### src/rtl/adc_pkg.sv
// adc_pkg: shared state encoding and default sizing for adc and adc_seqctrl
package adc_pkg;

    localparam int ADC_MADC     = 17;
    localparam int ADC_SAMP_CYC = 2;

    typedef enum logic [2:0] {
        ST_IDLE,
        ST_INIT,
        ST_SAMP,
        ST_COMP,
        ST_SLOT
    } adc_seq_state_t;

endpackage

### src/rtl/adc_bitcap.sv
// adc_bitcap: shadow bit capture, result register and one-deep valid/ready/overrun buffer
module adc_bitcap
    import adc_pkg::*;
#(
    parameter int Madc = ADC_MADC,
    parameter int BW   = $clog2(Madc)
) (
    input  logic            clk,
    input  logic            rst,
    input  logic            cap,
    input  logic            last,
    input  logic [BW-1:0]   idx,
    input  logic            comp_out,
    input  logic            result_ready,
    input  logic            ovr_clr,
    output logic [Madc-1:0] result,
    output logic            result_valid,
    output logic            overrun,
    output logic            load
);

    logic [Madc-1:0] shadow;
    logic [Madc-1:0] shadow_nxt;
    logic [BW-1:0]   pos;

    assign pos  = BW'(Madc - 1) - idx;
    assign load = cap & last;

    // shadow with the current slot's decision merged in, so the final bit reaches result on the same edge
    always_comb begin
        shadow_nxt      = shadow;
        shadow_nxt[pos] = comp_out;
    end

    // capture, result load, valid handshake and sticky overrun (set beats clear)
    always_ff @(posedge clk or posedge rst) begin
        if (rst) begin
            shadow       <= '0;
            result       <= '0;
            result_valid <= 1'b0;
            overrun      <= 1'b0;
        end else begin
            if (cap)
                shadow <= shadow_nxt;
            if (load)
                result <= shadow_nxt;
            result_valid <= load | (result_valid & ~result_ready);
            overrun      <= (load & result_valid & ~result_ready) | (overrun & ~ovr_clr);
        end
    end

endmodule

### src/rtl/adc_seqctrl.sv
// adc_seqctrl: SAR conversion sequencer; optional conv_cnt port via ADC_SEQCTRL_CONVCNT_EN
module adc_seqctrl
    import adc_pkg::*;
#(
    parameter int Madc     = ADC_MADC,
    parameter int SAMP_CYC = ADC_SAMP_CYC
) (
    input  logic            clk,
    input  logic            rst,
    input  logic            start,
    output logic            busy,
    output logic            seq_init,
    output logic            seq_samp,
    output logic            seq_comp,
    output logic            seq_update,
    input  logic            comp_out,
    output logic [Madc-1:0] result,
    output logic            result_valid,
    input  logic            result_ready,
    output logic            overrun,
    input  logic            ovr_clr
`ifdef ADC_SEQCTRL_CONVCNT_EN
    ,
    output logic [15:0]     conv_cnt
`endif
);

    localparam int BW = $clog2(Madc);
    localparam int SW = $clog2(SAMP_CYC + 1);

    adc_seq_state_t state;
    logic [BW-1:0]  bit_cnt;
    logic [SW-1:0]  samp_cnt;
    logic           last;
    logic           load;

    assign last = (bit_cnt == BW'(Madc - 1));

    // sequencer FSM; strobes are registered alongside the state they belong to
    always_ff @(posedge clk or posedge rst) begin
        if (rst) begin
            state      <= ST_IDLE;
            bit_cnt    <= '0;
            samp_cnt   <= '0;
            busy       <= 1'b0;
            seq_init   <= 1'b0;
            seq_samp   <= 1'b0;
            seq_comp   <= 1'b0;
            seq_update <= 1'b0;
        end else begin
            unique case (state)
                ST_IDLE: if (start) begin
                    state    <= ST_INIT;
                    busy     <= 1'b1;
                    seq_init <= 1'b1;
                end
                ST_INIT: begin
                    state    <= ST_SAMP;
                    samp_cnt <= '0;
                    seq_init <= 1'b0;
                    seq_samp <= 1'b1;
                end
                ST_SAMP: if (samp_cnt == SW'(SAMP_CYC - 1)) begin
                    state    <= ST_COMP;
                    bit_cnt  <= '0;
                    seq_samp <= 1'b0;
                    seq_comp <= 1'b1;
                end else begin
                    samp_cnt <= samp_cnt + 1'b1;
                end
                ST_COMP: begin
                    state      <= ST_SLOT;
                    seq_comp   <= 1'b0;
                    seq_update <= ~last;
                end
                ST_SLOT: begin
                    seq_update <= 1'b0;
                    if (last) begin
                        state <= ST_IDLE;
                        busy  <= 1'b0;
                    end else begin
                        state    <= ST_COMP;
                        bit_cnt  <= bit_cnt + 1'b1;
                        seq_comp <= 1'b1;
                    end
                end
                default: state <= ST_IDLE;
            endcase
        end
    end

    adc_bitcap #(.Madc(Madc), .BW(BW)) u_bitcap (
        .clk          (clk),
        .rst          (rst),
        .cap          (state == ST_SLOT),
        .last         (last),
        .idx          (bit_cnt),
        .comp_out     (comp_out),
        .result_ready (result_ready),
        .ovr_clr      (ovr_clr),
        .result       (result),
        .result_valid (result_valid),
        .overrun      (overrun),
        .load         (load)
    );

`ifdef ADC_SEQCTRL_CONVCNT_EN
    // completed-conversion counter, wraps naturally at 16 bits
    always_ff @(posedge clk or posedge rst) begin
        if (rst)
            conv_cnt <= '0;
        else if (load)
            conv_cnt <= conv_cnt + 16'd1;
    end
`endif

endmodule

### config.mk
export PLATFORM = ihp-sg13g2
export DESIGN_NAME = adc_seqctrl
export DESIGN_NICKNAME = d
export VERILOG_FILES = /design/src/rtl/adc_pkg.sv /design/src/rtl/adc_bitcap.sv /design/src/rtl/adc_seqctrl.sv
export SDC_FILE = /design/constraint.sdc
export NUM_CORES = 1
export LEC_CHECK = 0
export ABC_AREA = 1
export BUFFER_PORTS_ARGS = -buffer_cell sg13g2_buf_2
export CORE_UTILIZATION = 30
export DETAILED_ROUTE_END_ITERATION = 8
export HOLD_SLACK_MARGIN = 0.1
export SETUP_SLACK_MARGIN = 0.3
export SLEW_MARGIN = 15
export SYNTH_ARGS = -nofsm -noshare
export SYNTH_HDL_FRONTEND = slang
export SYNTH_SLANG_ARGS = --single-unit
### constraint.sdc
create_clock -name clk -period 1.93 [get_ports clk]
set_input_delay 0.0965 -clock clk [delete_from_list [all_inputs] [get_ports clk]]
set_output_delay 0.0965 -clock clk [all_outputs]
set_load 0.02 [all_outputs]
==> results of run 1 <==
[report_power, final]
group / internal (mW) / switching (mW) / total, mW
sequential: 1.64 / 0.0893 / 1.73
clock: 0.181 / 0.232 / 0.413
combinational: 0.225 / 0.425 / 0.651
total: 2.05 / 0.746 / 2.79
[metal layers]
layer	vias to the layer above	global-route usage, %
Metal1	1107	-
Metal4	2	0
Metal5	-	0
Metal2	907	11.5
Metal3	19	7.47
[timing repair]
item,CTS,global route
setup buffers,0,5
resized for setup,0,2
endpoints found under the hold margin,6,0
hold buffers,5,0
setup endpoints to repair,0,1
[state kept, by name, indices dropped and copies added (netlist names)]
signal                 flops
state                      3
seq_samp                   1
u_bitcap.shadow           16
seq_init                   1
busy                       1
bit_cnt                    5
samp_cnt                   2
seq_update                 1
u_bitcap.overrun           1
seq_comp                   1
u_bitcap.result           17
u_bitcap.result_valid      1
[synth_stat cells]
cell type / n
nand2_1: 68
dfrbpq_1: 50
nand3_1: 43
inv_1: 35
o21ai_1: 22
nor2_1: 19
a21oi_1: 17
nor3_1: 8
buf_1: 4
nand2b_1: 4
nand2_2: 3
nand4_1: 3
a21o_1: 2
buf_2: 2
buf_8: 2
mux2_1: 2
nor2_2: 2
inv_2: 1
inv_4: 1
nor2b_1: 1
[worst max-delay path, cell delays in order, from the launching register on]
cell and delay (ns):
dfrbpq_1 0.23, nor2_2 0.11, nand2_2 0.07, nor2_2 0.07, nand2_2 0.08, inv_2 0.04
nand2_2 0.11, inv_4 0.05, buf_2 0.11, nand3_1 0.08, o21ai_1 0.06, dlygate4sd3_1 0.40
[cells by family (layout without fill, tap and decap cells)]
group           count (synthesis)  after routing  share of synthesized area, %
mux                             2              2                         0.826
flops                          50             50                          55.7
simple gates                  151            151                          27.9
buf+inv                        45            111                          6.90
compound gates                 41             41                          8.63
[final cells by class]
cell class / count / share of cell area [%]
clock buffers: 9 / 2.62
clock inverters: 6 / 0.654
inverters: 37 / 4.22
multi-input cells: 194 / 32.9
flip-flops and latches: 50 / 49.1
repair buffers: 59 / 10.6
[layout by cell type (no fill, tap or decap), types with 4 or more instances in the layout]
cell type / Yosys / routed
a21oi_1: 17 / 17
buf_1: 4 / 24
buf_2: 2 / 30
buf_4: 0 / 9
dfrbpq_1: 50 / 50
dlygate4sd3_1: 0 / 5
inv_1: 35 / 40
nand2_1: 68 / 68
nand2b_1: 4 / 4
nand3_1: 43 / 43
nor2_1: 19 / 19
nor3_1: 8 / 8
o21ai_1: 22 / 22
[per-stage QoR]
stage	worst slack [ns]	std cells	total power [mW]	cell area (sq um)
2_1_floorplan	0.751	289	2.20	4390
3_3_place_gp	0.669	330	2.37	4710
3_5_place_dp	0.608	330	2.38	4710
4_1_cts	0.322	350	2.80	4950
5_1_grt	0.304	355	2.97	4990
6_report	0.398	355	2.79	4990
[worst max-delay path by stage]
stage / startpoint / to / slack, ns
6_report: bit_cnt[0] / u_bitcap.overrun / 0.40
3_5_place_dp: bit_cnt[0] / u_bitcap.result[12] / 0.61
4_1_cts: bit_cnt[0] / u_bitcap.overrun / 0.32
3_3_place_gp: state[2] / u_bitcap.shadow[12] / 0.67
2_1_floorplan: rst / bit_cnt[0] / 0.75
5_1_grt: bit_cnt[0] / u_bitcap.overrun / 0.30
==> summary.md, run 1 <==
| Metric | Value |
|---|---|
| Fillers | `943` |
| Min Hold Slack | `0.221 ns` |
| VDD IR-drop max | `0.0127 V` |
| HPWL after DPL | `5.98 mm` |
| Initial DRT Pass Iterations | `4` |
| Chip height | `156 um` |
| Share of cells above drive strength 1 | `13.2%` |
| Power Density | `560 nW/um^2` |
| Antenna viol nets, final | `0` |
| Slew Viols, Final | `0` |
| Vias in the first global route | `2074` |
| Highest net fanout along the worst path | `7` |
| Metal4 WL | `85 um` |
| Post-synthesis sequential area ratio | `55.7%` |
| Vias per inst | `5.73` |
| Bufs on Longest Clock Path | `2` |
| Initial Utilization | `31.1%` |
| Cell area after synthesis | `4390 sq um` |
| Area contributors post-synth | `dfrbpq_1, nand2_1, nand3_1` |
| Largest net degree at the start of global routing | `9` |
| Data arrival, critical path | `1.65 ns` |
| Drt first-iter violations | `94` |
| Crit. End Element | `flop` |
| N_taps | `0` |
| Clock latency on the worst-skew pair | `0.24 ns` |
| Fmax | `0.653 GHz` |
| Ant diodes | `0` |
| R2R Path Start | `bit_cnt[0]` |
| I/O Pins | `30` |
| Post-Synthesis Cells | `289` |
| Area added between synthesis and finish | `13.6%` |
| Pins over their fanout limit | `0` |
| Unrepaired setup endpoints after global routing | `no` |
| #FFs+latches synth | `50` |
| Fin crit period | `1.53 ns` |
| Worst R2R End | `u_bitcap.overrun` |
| Routed wire length | `7.87 mm` |
| Final hold vios | `0` |
| Synth warn | `1` |
| Row count | `31` |
| Port bufs | `29` |
| CTS root buf | `buf_4` |
| Final period utilization | `79.4%` |
| Critical Path Source Type | `flop` |
| Core Util, Final | `35.4%` |
| WL per Instance | `22.2 um` |
| Die width | `156 um` |
| Worst-margin pin slew | `0.380 ns` |
| Metal2 Wirelength | `4.26 mm` |
| Post-synthesis cell type count | `20` |
| LEAKAGE | `586 nW` |
| Nets | `357` |
| Total CTS buffers | `9` |
| Setup Crit Path Kind | `reg -> reg` |
| Routed via count | `2035` |
| First-pass GRT wire length | `12.6 mm` |
| Worst Path Required | `2.05 ns` |
| Total track usage | `4.63%` |
| Max cap viols | `0` |
| Clock transition at the registers of the reported paths | `0.05 ns` |
| Clock skew | `0.00565 ns` |
| Drt drc | `0` |
| R2R cell count | `11` |
| FF+latch area | `2450 sq um` |
| Area of the multi-input gates | `1640 sq um` |
| Post-synth top area share | `55.7%` |
| Die area | `24300 sq um` |
| Status | `finished clean` |
| Highest routed layer | `Metal5` |
| Setup violators final | `0` |
| Syn Nets | `295` |
| Worst R2R Setup Slack | `0.40 ns` |
| Syn avg cell area | `15.2 sq um` |
| Initial antenna violation count | `0` |
| HP Class | `in -> async` |
| CTS tree | `done` |
| Core area | `14100 sq um` |
| Slew margin rel. | `84.8%` |
| Gpl congestion | `0.473` |
| Clk sinks | `50` |
| Cell taking the most area after synthesis | `dfrbpq_1` |
| H-tree depth | `3` |
| Total congestion overflow | `0` |
| Metal3 routed WL | `3.52 mm` |
| Total negative slack | `0 ns` |
Power figures use the tool's default switching activity.
==> run 2, diff against run 1 <==
- ABC_AREA: 1 -> 0
- clock period: 1.93 -> 1.3 ns (I/O delays scaled with it)
==> summary.md, run 2 <==
| Metric | Value |
|---|---|
| Area contributors post-synth | `dfrbpq_1, mux2_1, nor2_1` |
| Routed via count | `1859` |
| Clk sinks | `50` |
| Syn avg cell area | `19.0 sq um` |
| Regs by FF count | `u_bitcap.result: 17 flops, u_bitcap.shadow: 16 flops, bit_cnt: 5 flops` |
| Slew Viols, Final | `0` |
| Initial DRT Pass Iterations | `4` |
| NetSw | `1.32 mW` |
| Status | `finished clean` |
| I/O Pins | `30` |
| Area added between synthesis and finish | `22.0%` |
| Synth Flop Type | `dfrbpq_1` |
| N_taps | `0` |
| First-pass GRT wire length | `11.9 mm` |
| H-tree depth | `3` |
| Synth top cells by count | `dfrbpq_1, nor2_1, o21ai_1` |
| CTS tree | `done` |
| CTS root buf | `buf_4` |
| Core area | `14200 sq um` |
| Final Total Pwr | `4.79 mW` |
| Top-count cell post-synth | `dfrbpq_1` |
| Simple-Gate Fraction of Synth Area | `18.4%` |
| Metal3 usage | `7.41%` |
| Fillers | `889` |
| Setup Crit Path Kind | `reg -> reg` |
| Worst Path Required | `1.41 ns` |
| Clock latency on the worst-skew pair | `0.23 ns` |
| WL per Instance | `24.7 um` |
| GRT busiest layer | `Metal2` |
| Final hold vios | `0` |
| Share of cells above drive strength 1 | `34.3%` |
| Highest net fanout along the worst path | `5` |
| HP Class | `in -> async` |
| Total negative slack | `0 ns` |
| Routed wire length | `7.78 mm` |
| Die width | `156 um` |
| Final period utilization | `79.6%` |
| LEAKAGE | `584 nW` |
| Max incr delay on CP | `0.24 ns` |
| Total CTS buffers | `9` |
| Fmax | `0.967 GHz` |
| Crit. End Element | `flop` |
| HPWL after DPL | `5.52 mm` |
| Unrepaired setup endpoints after global routing | `yes` |
| Pins over their fanout limit | `0` |
| Row count | `31` |
| Post-Synthesis Cells | `232` |
| Crit path max-delay cell type | `and4_2` |
| VDD IR-drop max | `0.00904 V` |
| Chip height | `156 um` |
| Largest net degree at the start of global routing | `9` |
| Syn Nets | `238` |
| Vias per inst | `5.90` |
| Max cap viols | `0` |
| Vias in the first global route | `1903` |
| Commonest non-fill, non-tap cell in the layout | `dfrbpq_1` |
| XOR/XNOR Fraction of Synth Area | `0.658%` |
| Data arrival, critical path | `1.15 ns` |
| Initial antenna violation count | `0` |
| Gpl congestion | `0.462` |
| Nets | `317` |
| Drt drc | `0` |
| Power Density | `890 nW/um^2` |
| Bufs on Longest Clock Path | `2` |
| Cell taking the most area after synthesis | `dfrbpq_1` |
| Slew margin rel. | `90.9%` |
| Drt first-iter violations | `77` |
| Clock transition at the registers of the reported paths | `0.05 ns` |
| Metal2 Use GR | `10.1%` |
| Ant diodes | `0` |
| Combinational power share | `29.5%` |
| Fin crit period | `1.03 ns` |
| Metal4 Use GR | `0%` |
| Most frequent cells in the layout | `dfrbpq_1, buf_2, buf_1` |
| Post-synthesis cell type count | `31` |
| Total track usage | `4.32%` |
| Cell area after synthesis | `4410 sq um` |
| Setup violators final | `0` |
| Largest family of logic cells by synthesized area | `simple AND/OR/NAND/NOR gates` |
| Pint | `3.47 mW` |
| Clock share of power | `12.9%` |
| Post-synthesis mux area share | `8.22%` |
| Port bufs | `29` |
| Post-synth top area share | `55.5%` |
| Clock skew | `0.00635 ns` |
| Most flops, register | `u_bitcap.result` |
| Largest register FFs | `17` |
| Post-synthesis sequential area ratio | `55.5%` |
| Worst-margin pin slew | `0.229 ns` |
| Initial Utilization | `31.1%` |
| Flop pwr share | `57.6%` |
| Switch share | `27.5%` |
| #FFs+latches synth | `50` |
| Critical Path Source Type | `flop` |
| Antenna viol nets, final | `0` |
| Compound-Gate Fraction of Synth Area | `9.50%` |
| Total congestion overflow | `0` |
| Synth warn | `1` |
| Worst path cell trace | `nor4_2 -> and4_2 -> buf_8 -> buf_16 -> mux2_1` |
| Die area | `24400 sq um` |
| Worst R2R Setup Slack | `0.27 ns` |
==> run 2: changes by cell type in the layout (fill, tap and decap cells not counted), moves of 5 or more <==
cell      previous run  this run
dfrbpq_1            50        42
buf_4                9        15
inv_1               40        13
nand3_1             43        12
nand2_1             68        12
a21oi_2              0         9
nor2_2               2        13
nor3_1               8         3
mux2_1               2        20
dfrbpq_2             0         8
buf_8                0         8
==> run 2: per-stage QoR <==
| step | util (%) | instances | area (sq um) | setup slack, ns | hold WS, ns |
|---|---|---|---|---|---|
| CTS | 36.1 | 307 | 5120 | 0.273 | 0.178 |
| floorplan | - | 232 | 4410 | 0.306 | 0.184 |
| global placement | 32.5 | 273 | 4610 | 0.133 | 0.263 |
| finish | 38.0 | 315 | 5380 | 0.266 | 0.176 |
| detailed placement | 32.5 | 273 | 4610 | 0.128 | 0.274 |
| global route | 38.0 | 315 | 5380 | 0.222 | 0.174 |
==> run 2: area by class of cell <==
cell class | count | area (sq um) | share of cell area, %
clock inverters | 6 | 32.7 | 0.607
inverters | 10 | 59.9 | 1.11
clock buffers | 9 | 131 | 2.43
flip-flops and latches | 50 | 2460 | 45.8
multi-input cells | 158 | 1750 | 32.5
repair buffers | 82 | 943 | 17.5
==> run 2: worst paths after layout <==
path	cells past startpoint	start	endpoint
max in group asynchronous	3	rst	u_bitcap.result[1]
hold reg to reg	2	u_bitcap.overrun	u_bitcap.overrun
min in group clk	2	u_bitcap.overrun	u_bitcap.overrun
hold / removal	3	rst	samp_cnt[1]
setup / recovery	5	bit_cnt[1]	u_bitcap.result[0]
setup reg to reg	5	bit_cnt[1]	u_bitcap.result[0]
==> run 2: kinds of logic (layout without fill, tap and decap cells) <==
kind of cell | count (synthesis) | count (layout)
simple gates | 90 | 90
flops | 50 | 50
compound gates | 46 | 46
buf+inv | 24 | 107
mux | 20 | 20
xor+xnor | 2 | 2
==> run 2: worst max-delay path, delay by kind of cell (launching register included) <==
| kind | cells | cell delay, ns |
|---|---|---|
| simple gates | 2 | 0.40 |
| flops | 1 | 0.21 |
| buf+inv | 2 | 0.17 |
| mux | 1 | 0.14 |
==> run 2: power by group through the flow <==
stage               clock network, mW  logic (mW)  registers [mW]
global placement                    0        1.15            2.76
global route                    0.696        1.56            2.79
finish                          0.616        1.41            2.76
floorplan                           0       0.795            2.82
detailed placement                  0        1.15            2.77
CTS                             0.635        1.29            2.75
==> run 2: per-layer routing <==
layer,share of wire (%),wire (um)
Metal5,0.40,31
Metal2,54,4180
Metal3,45,3490
Metal4,1.0,80
==> run 2: timing repair <==
item                                    4_1_cts  5_1_grt
endpoints found under the setup margin       38       43
gates resized for setup                      25       43
pin swaps                                     5        7
endpoints found under the hold margin        11        0
setup buffers                                15        8
hold buffers                                  4        0
==> run 3, diff against run 2 <==
- ABC_AREA: 0 -> 1
- clock period: 1.3 -> 0.9 ns (I/O delays scaled with it)
==> summary.md, run 3 (same netlist as run 1, synthesis figures left out) <==
| Metric | Value |
|---|---|
| Status | `finished with violations` |
| Failing checks | `setup timing` |
| Die area | `24300 sq um` |
| Crit. End Element | `flop` |
| Most frequent cells in the layout | `buf_1, nand2_1, nand3_1` |
| HPWL after DPL | `6.67 mm` |
| Unrepaired setup endpoints after global routing | `yes` |
| Cells after DPL | `387` |
| Total congestion overflow | `0` |
| Die width | `156 um` |
| Vias in the first global route | `2382` |
| CTS tree | `done` |
| HP Class | `in -> async` |
| Fmax | `0.891 GHz` |
| Clock share of power | `12.6%` |
| Final period utilization | `125%` |
| Drt first-iter violations | `94` |
| Pins over their fanout limit | `0` |
| Largest register FFs | `17` |
| Row count | `31` |
| Max cap viols | `0` |
| Fin crit period | `1.12 ns` |
| Crit path max-delay cell type | `dfrbpq_2` |
| Clock transition at the registers of the reported paths | `0.05 ns` |
| Worst R2R End | `u_bitcap.result[9]` |
| Drt drc | `0` |
| Routed wire length | `9.07 mm` |
| Initial Utilization | `31.1%` |
| Power Density | `1070 nW/um^2` |
| Commonest non-fill, non-tap cell in the layout | `buf_1` |
| Largest net degree at the start of global routing | `9` |
| Highest net fanout along the worst path | `7` |
| Flop pwr share | `53.3%` |
| VDD IR-drop max | `0.0116 V` |
| Post-route insts no fill | `447` |
| Switch share | `27.8%` |
| H-tree depth | `3` |
| Slew Viols, Final | `0` |
| Initial DRT Pass Iterations | `4` |
| Worst path cell trace | `nor2_2 -> nand2_2 -> nor2_2 -> nand2_2 -> inv_2 -> nand2_2 -> inv_4 -> buf_16 -> buf_1 -> nor2_2 -> a21oi_2` |
| CTS root buf | `buf_4` |
| Slew margin rel. | `92.3%` |
| Fillers | `849` |
| R2R cell count | `11` |
| Final WS setup | `-0.222 ns` |
| Vias per inst | `5.35` |
| Data arrival, critical path | `1.24 ns` |
| Nets | `449` |
| N_taps | `0` |
| Clock latency on the worst-skew pair | `0.24 ns` |
| Max incr delay on CP | `0.21 ns` |
| Routed via count | `2390` |
| Final Total Pwr | `7.06 mW` |
| Bufs on Longest Clock Path | `2` |
| Final hold vios | `0` |
| Pint | `5.09 mW` |
| Total CTS buffers | `9` |
| WL per Instance | `20.3 um` |
| Worst-margin pin slew | `0.193 ns` |
| Share of cells above drive strength 1 | `38.9%` |
| Total track usage | `5.08%` |
| First-pass GRT wire length | `14.1 mm` |
| Regs by FF count | `u_bitcap.result: 17 flops, u_bitcap.shadow: 16 flops, bit_cnt: 5 flops` |
| Clk sinks | `50` |
| Initial antenna violation count | `0` |
| Port bufs | `29` |
| NetSw | `1.96 mW` |
| Combinational power share | `34.1%` |
| Gpl congestion | `0.457` |
| Clock skew | `0.00673 ns` |
| Delay-heaviest family, CP | `simple AND/OR/NAND/NOR gates` |
| Pre-CTS setup slack | `-0.180 ns` |
| Area added between synthesis and finish | `49.7%` |
| Setup violators final | `44` |
| Critical Path Source Type | `flop` |
| Ant diodes | `0` |
| Worst Path Required | `1.02 ns` |
| I/O Pins | `30` |
| Most flops, register | `u_bitcap.result` |
| CP bufs+invs | `4` |
| LEAKAGE | `518 nW` |
| Worst R2R Setup Slack | `-0.22 ns` |
| Core area | `14100 sq um` |
| Setup Crit Path Kind | `reg -> reg` |
| Antenna viol nets, final | `0` |
| Chip height | `156 um` |
| R2R Path Start | `bit_cnt[0]` |
-- run 3: worst max path at each step --
stage / start / to / slack [ns] / cells after the start
after floorplan: bit_cnt[0] / u_bitcap.overrun / -0.09 / 10
after global placement: bit_cnt[2] / bit_cnt[3] / -0.16 / 10
after detailed placement: bit_cnt[0] / bit_cnt[0] / -0.18 / 10
after CTS: bit_cnt[0] / u_bitcap.result[3] / -0.18 / 10
after global routing: bit_cnt[0] / u_bitcap.result[11] / -0.30 / 10
final: bit_cnt[0] / u_bitcap.result[9] / -0.22 / 11
-- run 3: layer usage --
layer   vias to the layer above  global-route usage (%)  wire, um
Metal5                        -                       0         0
Metal4                        0                  0.0376       274
Metal3                       44                    7.80      3750
Metal2                     1053                    13.1      5040
Metal1                     1293                       -         -
-- run 3: stage by stage --
stage          setup TNS [ns]  hold slack [ns]  util (%)  area (sq um)
2_1_floorplan           -1.56            0.126         -          4500
3_3_place_gp            -4.70            0.187      37.7          5330
3_5_place_dp            -5.47            0.204      37.7          5330
4_1_cts                 -5.51            0.124      42.1          5950
5_1_grt                -10.02            0.121      46.6          6580
6_report                -6.96            0.130      46.6          6580
-- run 3: layout make-up --
cell class	instances	area (sq um)	area share (%)
flip-flops and latches	50	2500	38.0
multi-input cells	194	1850	28.1
repair buffers	151	1820	27.7
inverters	37	245	3.72
clock buffers	9	131	1.99
clock inverters	6	32.7	0.497
-- run 3: power by group through the flow --
stage | registers (mW) | clock network [mW] | logic [mW]
after floorplan | 3.78 | 0 | 1.03
final | 3.76 | 0.888 | 2.41
after global routing | 3.79 | 1.01 | 2.65
after global placement | 3.74 | 0 | 1.72
after detailed placement | 3.75 | 0 | 1.78
after CTS | 3.72 | 0.919 | 2.01
-- run 3: timing repair --
action,in CTS,in global routing
resized for setup,48,68
endpoints found under the hold margin,7,0
setup buffers,15,25
setup endpoints to repair,59,74
pin swaps,8,18
hold buffers,5,0
-- run 3: worst min-delay path: cells and delay by family --
family	cells	cell delay (ns)
buf+inv	3	0.22
